### src/rtl/mod_alu_seq.sv
// Sequential modular ADD/SUB/MUL/NEG unit, results in [0, M-1].
// Latency: accept+2 for ADD/SUB/NEG, accept+1+W for MUL; the result is held until out_ready and in_ready is low while busy.
module mod_alu_seq #(
  parameter int W = 4,
  parameter int M = 10
) (
  input  logic         clk,
  input  logic         rst,
  input  logic         in_valid,
  output logic         in_ready,
  input  logic [1:0]   op,
  input  logic [W-1:0] x,
  input  logic [W-1:0] y,
  output logic         out_valid,
  input  logic         out_ready,
  output logic [W-1:0] z,
  output logic         err
);

  localparam logic [1:0] S_IDLE = 2'd0;
  localparam logic [1:0] S_CALC = 2'd1;
  localparam logic [1:0] S_DONE = 2'd2;

  localparam logic [1:0] OP_ADD = 2'b00;
  localparam logic [1:0] OP_SUB = 2'b01;
  localparam logic [1:0] OP_MUL = 2'b10;
  localparam logic [1:0] OP_NEG = 2'b11;

  // W+1 bits so that M = 2^W is representable and sums never overflow
  localparam logic [W:0] MOD = (W+1)'(M);
  localparam int CW = (W > 1) ? $clog2(W) : 1;
  localparam logic [CW-1:0] CNT_TOP = CW'(W-1);

  logic [1:0]    state;
  logic [1:0]    opr;
  logic [W-1:0]  xr, yr;
  logic [W-1:0]  acc;
  logic [CW-1:0] cnt;

  logic          bad_in;
  logic [W:0]    xe, ye, s_add, s_sub, dbl, dbl_r, mac;
  logic [W-1:0]  mul_next, calc_z;

  assign in_ready  = (state == S_IDLE);
  assign out_valid = (state == S_DONE);

  assign bad_in = ({1'b0, x} >= MOD) || ((op != OP_NEG) && ({1'b0, y} >= MOD));

  always_comb begin
    xe    = {1'b0, xr};
    ye    = {1'b0, yr};
    s_add = xe + ye;
    s_sub = xe + MOD - ye;
    // one MSB-first shift-add step: acc*2 + (bit ? x : 0), reduced after each add
    dbl   = {acc, 1'b0};
    dbl_r = (dbl >= MOD) ? dbl - MOD : dbl;
    mac   = yr[cnt] ? dbl_r + xe : dbl_r;
    mul_next = (mac >= MOD) ? W'(mac - MOD) : W'(mac);
    calc_z = mul_next;
    case (opr)
      OP_ADD:  calc_z = (s_add >= MOD) ? W'(s_add - MOD) : W'(s_add);
      OP_SUB:  calc_z = (xe >= ye) ? W'(xe - ye) : W'(s_sub);
      OP_NEG:  calc_z = (xr == '0) ? '0 : W'(MOD - xe);
      default: calc_z = mul_next;
    endcase
  end

  always_ff @(posedge clk) begin
    if (rst) begin
      state <= S_IDLE;
      opr   <= OP_ADD;
      xr    <= '0;
      yr    <= '0;
      acc   <= '0;
      cnt   <= '0;
      z     <= '0;
      err   <= 1'b0;
    end else begin
      case (state)
        S_IDLE: begin
          if (in_valid) begin
            xr  <= x;
            yr  <= y;
            opr <= op;
            acc <= '0;
            cnt <= CNT_TOP;
            if (bad_in) begin
              z     <= '0;
              err   <= 1'b1;
              state <= S_DONE;
            end else begin
              state <= S_CALC;
            end
          end
        end
        S_CALC: begin
          if ((opr == OP_MUL) && (cnt != '0)) begin
            acc <= mul_next;
            cnt <= cnt - CW'(1);
          end else begin
            z     <= calc_z;
            err   <= 1'b0;
            state <= S_DONE;
          end
        end
        S_DONE: begin
          if (out_ready) state <= S_IDLE;
        end
        default: state <= S_IDLE;
      endcase
    end
  end

endmodule

### config.mk
export PLATFORM = ihp-sg13g2
export DESIGN_NAME = mod_alu_seq
export DESIGN_NICKNAME = d
export VERILOG_FILES = /design/src/rtl/mod_alu_seq.sv
export SDC_FILE = /design/constraint.sdc
export NUM_CORES = 1
export LEC_CHECK = 0
export ABC_AREA = 1
export BUFFER_PORTS_ARGS = -buffer_cell sg13g2_buf_2
export CORE_MARGIN = 17
export CORE_UTILIZATION = 63
export CTS_BUF_LIST = sg13g2_buf_8
export DETAILED_ROUTE_END_ITERATION = 7
export PLACE_DENSITY = 0.86
export SYNTH_ARGS = -nofsm -noshare
export SYNTH_HDL_FRONTEND = slang
export SYNTH_SLANG_ARGS = --single-unit
### constraint.sdc
create_clock -name clk -period 3.2 [get_ports clk]
set_input_delay 0.64 -clock clk [delete_from_list [all_inputs] [get_ports clk]]
set_output_delay 0.64 -clock clk [all_outputs]
set_load 0.01 [all_outputs]
Word-level counts from Yosys, hierarchy flattened
Index checks and enable logic that the tools add are counted. W data, S select, Z words.

Register bits: 23. Input port bits: 14. Output and inout port bits: 7. Logic and storage cells: 76.

Add/sub/neg operators: 10. Order comparisons: 7. Equal/unequal tests: 11. Muxes and demuxes: 28. Reduce and logical (&&, ||, !) cells: 12.

Operators with widths (count): $mux W4 (9); $pmux W4 S2 (2); $ge A5 B4 Y1 const B (3); $mux W2 (6); $pmux W4 S3 (1); $mux W5 (2); $ge A4 B4 Y1 const B (2); $ne A2 B2 Y1 const B (4); $sub A4 B4 Y4 (2); $sub A4 B4 Y4 const B (2); $eq A2 B2 Y1 const B (3); $pmux W2 S3 (1); $reduce_and A3 Y1 (2); $add A4 B4 Y5 (1); $add A5 B4 Y5 (1); $sub A5 B4 Y5 const B (1); $add A4 B4 Y4 const B (1); $eq A2 B1 Y1 const B (2); $ge A4 B4 Y1 (1); $logic_not A2 Y1 (2); $logic_not A4 Y1 (1); $mux W1 (4); $ne A2 B1 Y1 const B (2); $pmux W2 S2 (1); 10 further kinds (12).

Depth between registers and ports, before layout
Gate-level depths: netlist (run 1).

Depth after elaboration: 9. Gate-level depth with buffers: 21. Depth with buffers taken out: 21.

Worst setup path after synthesis (run 1)
Ideal clock, no wire load.

Path type: in2reg. Start point: input port y[1]. End point: register z[1]. Library setup time: 125 ps. Arrival time: 1302 ps. Data required time: 3075 ps. Setup slack: 1773 ps. Cell stages on the path: 7. Buffers on the path: 0. Cells stage by stage: o21ai_1 > a21oi_1 > nand3b_1 > nand3_1 > nor2_2 > nand2_1 > a21oi_2.

Longest elaborated chain between the ends: 5.

Ends and longest elaborated chain: start: declaration (RTL line 13) `input logic [W-1:0] y,`; $ge A4 B4 Y1 (RTL line 47) `assign bad_in = ({1'b0, x} >= MOD) || ((op != OP_NEG) && ({1'b0, y} >= MOD));`; $logic_and A1 B1 Y1 (RTL line 47); $logic_or A1 B1 Y1 (RTL line 47); $ne A2 B1 Y1 (no source line); $reduce_and A4 Y1 (no source line); end signal: assignment (RTL line 101) `z <= calc_z;`; end: declaration (RTL line 16) `output logic [W-1:0] z,`.

No other way between the ends. A chain may end at the register's enable or synchronous reset.

Worst setup path in the final report (run 1)
Start point: register xr[1]. End point: register z[2].

Longest elaborated chain between the ends: 7. Elaborated cells between the ends (all ways): 20. Those cells by class: add/sub (8); order compare (3); mux (8); reduce/logical (1).

Ends and longest elaborated chain: start: declaration (RTL line 36) `logic [W-1:0] xr, yr;`; start signal: assignment (RTL line 72) `xr <= '0;`; start signal: assignment (RTL line 82) `xr <= x;`; $add A5 B4 Y5 (RTL line 57) `mac = yr[cnt] ? dbl_r + xe : dbl_r;`; $mux W5 (RTL line 57); $sub A4 B4 Y4 or $ge A5 B4 Y1 (tied branches) (RTL line 58) `mul_next = (mac >= MOD) ? W'(mac - MOD) : W'(mac);`; $mux W4 (RTL line 58); $pmux W4 S3 * (RTL line 60) `case (opr)`; $mux W4 * (RTL line 97) `if ((opr == OP_MUL) && (cnt != '0)) begin`; $pmux W4 S2 * (RTL line 79) `case (state)`.

Every way passes the cells marked *; elsewhere a longest branch is shown, timed or not. The select of a mux whose other input is x is not followed.

==> results.cfg, run 1 <==
[grt]
antenna_found_initial = 0
grt_pass1_wl_um = 9475
track_usage_pct = 7.592
grt_start_max_net_pins = 9
grt_overflow_total = 0
grt_pass1_vias = 1714

[clock_tree]
cts-htree-levels = 2
ctsHoldBuffers = 0
clk_pin_slew_worst_paths_ns = 0.03
cts_setup_buffers = 0
cts_resized = 0
clk_latency_ns = 0.14
cts-buffers-inserted = 5
clockRootBuffer = buf_8
tritoncts = built
clkSinkCount = 23
cts_buffer_depth = 2

[sta]
hold_viol = 0
drv_slew = 0
fin_skew_ns = 0.001908
fmax_ghz = 0.6090
tns_ns = 0
rsz0062_at_grt = false
fin_hold_ws_ns = 0.3098
worst_slew_pin_slew_ns = 0.2792
drv_fanout = 0
final-setup-viol-count = 0
slew-limit-headroom_pct = 88.86
fin_crit_ns = 1.642
fin_crit_sh_pct = 51.32

[run]
drv_cap = 0

[die]
initial_core_util_pct = 67.12
taps = 0
die_y_um = 105.8
die-area_um2 = 11190
fp-row-count = 18
die_x_um = 105.8
io_pins = 21
coreArea_um2 = 4834

[yosys]
synthDistinctLibCells = 26
synth_compound_area_share_pct = 18.90
syn_area_um2 = 3244
ys_ff_latch = 23
synth-simple-area-share_pct = 31.99
muxShareOfSynthArea_pct = 0
synth_comb_area_leader = simple AND/OR/NAND/NOR gates
yosys_warnings = 1
avgSynthCellArea_um2 = 12.48
seq_area_frac_synth_pct = 34.73
synth_xor_area_share_pct = 7.159
netlist_instances = 260
synth-main-ff-cell = dfrbpq_1

[placement]
routabilityCongestion = 0.4946
port_buffers = 20
dp_hpwl_um = 4576

[route]
drc = 0
vias_per_cell = 5.489
vias = 1696
postRouteAntennaNets = 0
firstDrtPassIters = 4
wl_um = 5550
first_iter_violations = 94
drt-wirelength-per-cell_um = 17.96

[worst_setup_path]
crit_type = reg -> reg
crit_arrival_ns = 1.66
reg2regPathDepth = 16
required_ns = 3.22
endpoint_kind = flip-flop
crit_fanout = 5
startpoint_type = flip-flop

[pwr]
power_density_nw_per_um2 = 224.2
p_leak_nw = 86.39
peakVddDrop_v = 0.002224
power.total_uw = 833.0

[layout]
num-nets-final = 324
synthToLayoutAreaGrowth_pct = 14.54
antennaDiodeCount = 0
drive_gt1_share_pct = 19.09

[run_status]
outcome = finished clean

[worst_hold_path]
hp-class = reg -> reg
whs_path_depth = 2
## critical path, cell delays in order (launching register included)
cell and delay (ns):
dfrbpq_1 0.23, inv_4 0.06, nand2_2 0.09, nand2_2 0.08
nand2_1 0.06, o21ai_1 0.08, nand2_1 0.08, o21ai_1 0.08
xor2_1 0.16, nand2_1 0.09, nand2_1 0.07, nand2_1 0.07
xnor2_1 0.10, a21oi_1 0.11, nand2_2 0.08, nand2_2 0.04
a21oi_2 0.05
## logic make-up (layout without fill, tap and decap cells)
family | after synthesis | count (layout)
and+or+nand+nor | 120 | 120
other | 1 | 23
xor gates and xnor gates | 16 | 16
DFF | 23 | 23
AOI/OAI and AO/OA | 64 | 64
buffers and inverters | 36 | 63
## final cells by class
type / instances / area (µm²)
Timing Repair Buffer: 25 / 217.7
Inverter: 32 / 197.8
Sequential cell: 23 / 1127
Tie cell: 23 / 166.9
Clock buffer: 5 / 117.9
Clock inverter: 1 / 5.443
Multi-Input combinational cell: 200 / 1883
Fill cell: 246 / 1118
## per-layer routing
metal	up-vias	track usage [%]	wire length (µm)	share of wire, %
Metal4	0	0	243	4.4
Metal3	37	11.85	2406	43
Metal5	-	0	0	0
Metal1	933	-	-	-
Metal2	726	19.42	2901	52
## sequential cells by signal (all words and copies together), names as in the netlist
name,count
acc,4
cnt,2
err,1
opr,2
state,2
xr,4
yr,4
z,4
## cells in the mapped netlist, types with 3 or more instances
| library cell | instances | area, µm² |
|---|---|---|
| xnor2_1 | 11 | 159.7 |
| inv_4 | 4 | 43.55 |
| a21oi_1 | 31 | 281.2 |
| nand2_2 | 15 | 163.3 |
| nand2b_1 | 7 | 63.50 |
| nor3_1 | 3 | 27.22 |
| nor2b_1 | 4 | 36.29 |
| o21ai_1 | 26 | 235.9 |
| nor2b_2 | 4 | 50.80 |
| a21oi_2 | 4 | 58.06 |
| inv_1 | 27 | 147.0 |
| nor2_2 | 5 | 54.43 |
| buf_1 | 4 | 29.03 |
| dfrbpq_1 | 23 | 1127 |
| nand3b_1 | 3 | 38.10 |
| nand2_1 | 50 | 362.9 |
| nand3_1 | 10 | 90.72 |
| xor2_1 | 5 | 72.58 |
| nor2_1 | 17 | 123.4 |
## final timing paths
path              slack [ns]          startpoint                 to
setup / recovery        1.56  xr[1]$_SDFFE_PP0P_  z[2]$_SDFFE_PP0P_
hold / removal          0.31    err$_SDFFE_PP0P_   err$_SDFFE_PP0P_
setup reg to reg        1.56  xr[1]$_SDFFE_PP0P_  z[2]$_SDFFE_PP0P_
hold reg to reg         0.31    err$_SDFFE_PP0P_   err$_SDFFE_PP0P_
## metrics by stage
stage          cell area (µm²)  std cells  worst slack, ns  utilization (%)
2_1_floorplan             3404        282            1.773                -
3_3_place_gp              3593        303            1.579            74.32
3_5_place_dp              3593        303            1.564            74.32
4_1_cts                   3716        309            1.547            76.88
5_1_grt                   3716        309            1.351            76.88
6_report                  3716        309            1.558            76.88
## cells in the final DEF (no fill, tap or decap)
master / netlist / final
nand2_1: 50 / 50
a21oi_1: 31 / 31
inv_1: 27 / 28
o21ai_1: 26 / 26
dfrbpq_1: 23 / 23
tiehi: 1 / 23
buf_2: 0 / 20
nor2_1: 17 / 17
nand2_2: 15 / 15
xnor2_1: 11 / 11
nand3_1: 10 / 10
nand2b_1: 7 / 7
nor2_2: 5 / 5
xor2_1: 5 / 5
buf_8: 0 / 5
buf_1: 4 / 5
inv_4: 4 / 4
a21oi_2: 4 / 4
nor2b_2: 4 / 4
nor2b_1: 4 / 4
nand3b_1: 3 / 3
nor3_1: 3 / 3
inv_2: 1 / 1
nor3_2: 1 / 1
a221oi_1: 1 / 1
a21o_1: 1 / 1
nand4_1: 1 / 1
a22oi_1: 1 / 1
## power breakdown
group | switching [mW] | internal (mW) | total, mW
logic | 0.127 | 0.0824 | 0.209
clock network | 0.0723 | 0.116 | 0.188
registers | 0.0171 | 0.418 | 0.436
Note: power is estimated with default switching activity, not from simulation.
==> run 2, diff against run 1 <==
--- a/config.mk
+++ b/config.mk
@@ -8,10 +8,10 @@
 export ABC_AREA = 1
 export BUFFER_PORTS_ARGS = -buffer_cell sg13g2_buf_2
 export CORE_MARGIN = 17
-export CORE_UTILIZATION = 63
+export CORE_UTILIZATION = 61
 export CTS_BUF_LIST = sg13g2_buf_8
 export DETAILED_ROUTE_END_ITERATION = 7
-export PLACE_DENSITY = 0.86
+export PLACE_DENSITY = 0.83
 export SYNTH_ARGS = -nofsm -noshare
 export SYNTH_HDL_FRONTEND = slang
 export SYNTH_SLANG_ARGS = --single-unit
==> constraint.sdc (replaced) <==
create_clock -name clk -period 1.65 [get_ports clk]
set_input_delay 0.33 -clock clk [delete_from_list [all_inputs] [get_ports clk]]
set_output_delay 0.33 -clock clk [all_outputs]
set_load 0.01 [all_outputs]
==> results.cfg, run 2 (synthesis gave the netlist of run 1 again) <==
[clock_tree]
clk_latency_ns = 0.14
clkSinkCount = 23
cts_buffer_depth = 2
clk_pin_slew_worst_paths_ns = 0.03
cts-htree-levels = 2
tritoncts = built
ctsHoldBuffers = 0
cts-buffers-inserted = 5
clockRootBuffer = buf_8

[layout]
mostFrequentLayoutCell = nand2_1
num-nets-final = 346
synthToLayoutAreaGrowth_pct = 20.19
final_cells = 331
drive_gt1_share_pct = 20.85
antennaDiodeCount = 0
final_cell_mix = 48 x nand2_1, 31 x a21oi_1, 26 x inv_1, 26 x o21ai_1, 26 x buf_1
final_core_util_pct = 79.07
final_area_um2 = 3899

[route]
firstDrtPassIters = 5
drt-wirelength-per-cell_um = 18.11
postRouteAntennaNets = 0
wl_um = 5993
drc = 0
first_iter_violations = 96
vias_per_cell = 5.450
vias = 1804

[pwr]
p_leak_nw = 85.30
power_density_nw_per_um2 = 422.9
peakVddDrop_v = 0.005431
power.total_mw = 1.649

[worst_setup_path]
required_ns = 1.67
crit_arrival_ns = 1.58
timing.rr.end = z[1]$_SDFFE_PP0P_
reg2reg_slack_ns = 0.08
r2r_start = acc[0]$_SDFFE_PP0P_
endpoint_kind = flip-flop
reg2regPathDepth = 18
crit_fanout = 3
startpoint_type = flip-flop
crit_type = reg -> reg

[sta]
drv_slew = 0
tns_ns = 0
hold_viol = 0
final-setup-viol-count = 0
slew-limit-headroom_pct = 92.33
fin_crit_ns = 1.567
drv_fanout = 0
fmax_ghz = 0.6381
worst_slew_pin_slew_ns = 0.1923
fin_crit_sh_pct = 94.97
fin_skew_ns = 0.001634

[placement]
dpl_cell_area_um2 = 3689
routabilityCongestion = 0.5145
dp_hpwl_um = 4821
dp_cells = 316
port_buffers = 20

[grt]
grt_pass1_wl_um = 9741
track_usage_pct = 7.689
antenna_found_initial = 0
grt_pass1_vias = 1789
grt_start_max_net_pins = 9
grt_overflow_total = 0

[die]
io_pins = 21
initial_core_util_pct = 65.78
taps = 0
die-area_um2 = 11430
fp-row-count = 18
coreArea_um2 = 4932
die_y_um = 106.9
die_x_um = 106.9

[worst_hold_path]
whs_path_depth = 2
whs_endpoint = err$_SDFFE_PP0P_
hp-start = err$_SDFFE_PP0P_
hp-class = reg -> reg

[run]
drv_cap = 0

[run_status]
outcome = finished clean
-- run 2: cell count changes in the layout (fill, tap and decap cells not counted), sizes merged --
cell  change
buf      +22
-- run 2: worst max-delay path: stages (launching register included) --
cell and delay [ns]:
dfrbpq_2 0.19, inv_4 0.03, nand2_2 0.05, nand2_2 0.05, nand2_2 0.06, xnor2_1 0.14
nor2_2 0.11, a21oi_2 0.09, nor2b_2 0.07, nor2_1 0.05, nand2_1 0.04, nand2_1 0.08
nand2_2 0.06, nand2_2 0.07, xnor2_1 0.10, nand2_1 0.06, nand2_1 0.04, nand2_1 0.07
a21oi_2 0.06
-- run 2: area by class of cell --
type	count	area (µm²)
inverters	32	201.4
tie cells	23	166.9
multi-input cells	200	1894
flip-flops and latches	23	1134
clock buffers	5	117.9
fillers	230	1032
clock inverters	1	5.443
repair buffers	47	379.2
-- run 2: where the power goes --
part,internal (mW),total [mW],switching (mW)
Combinational,0.180,0.442,0.262
Clock,0.225,0.363,0.138
Sequential,0.813,0.845,0.0313
-- run 2: repair_timing --
| action | in CTS | in global routing |
|---|---|---|
| setup buffers | 1 | 8 |
| endpoints found under the hold margin | 0 | 0 |
| pin swaps | 0 | 10 |
| setup endpoints to repair | 2 | 5 |
| gates resized for setup | 0 | 9 |
-- run 2: layer usage --
metal / vias up / global-route usage, % / wire length (µm)
Metal1: 976 / - / -
Metal2: 774 / 18.50 / 2985
Metal3: 54 / 12.84 / 2725
Metal4: 0 / 0.08565 / 282
Metal5: - / 0 / 0
-- run 2: worst max path at each step --
stage                              startpoint                 to  slack [ns]  depth (start not counted)
after floorplan           cnt[0]$_SDFFE_PP0P_  z[2]$_SDFFE_PP0P_        0.24                         16
after global placement     yr[2]$_SDFFE_PP0P_  z[2]$_SDFFE_PP0P_      -0.005                         16
after detailed placement   yr[2]$_SDFFE_PP0P_  z[2]$_SDFFE_PP0P_       -0.02                         16
after CTS                  yr[2]$_SDFFE_PP0P_  z[2]$_SDFFE_PP0P_        0.03                         16
after global routing       yr[2]$_SDFFE_PP0P_  z[1]$_SDFFE_PP0P_       -0.02                         14
final                     acc[0]$_SDFFE_PP0P_  z[1]$_SDFFE_PP0P_        0.08                         18
-- run 2: through the flow --
step                      setup WS, ns  hold slack, ns
after global routing          -0.02163          0.3179
after CTS                      0.03090          0.2984
after floorplan                 0.2411          0.3006
final                          0.08293          0.2975
after global placement       -0.005130          0.2903
after detailed placement      -0.02035          0.2908
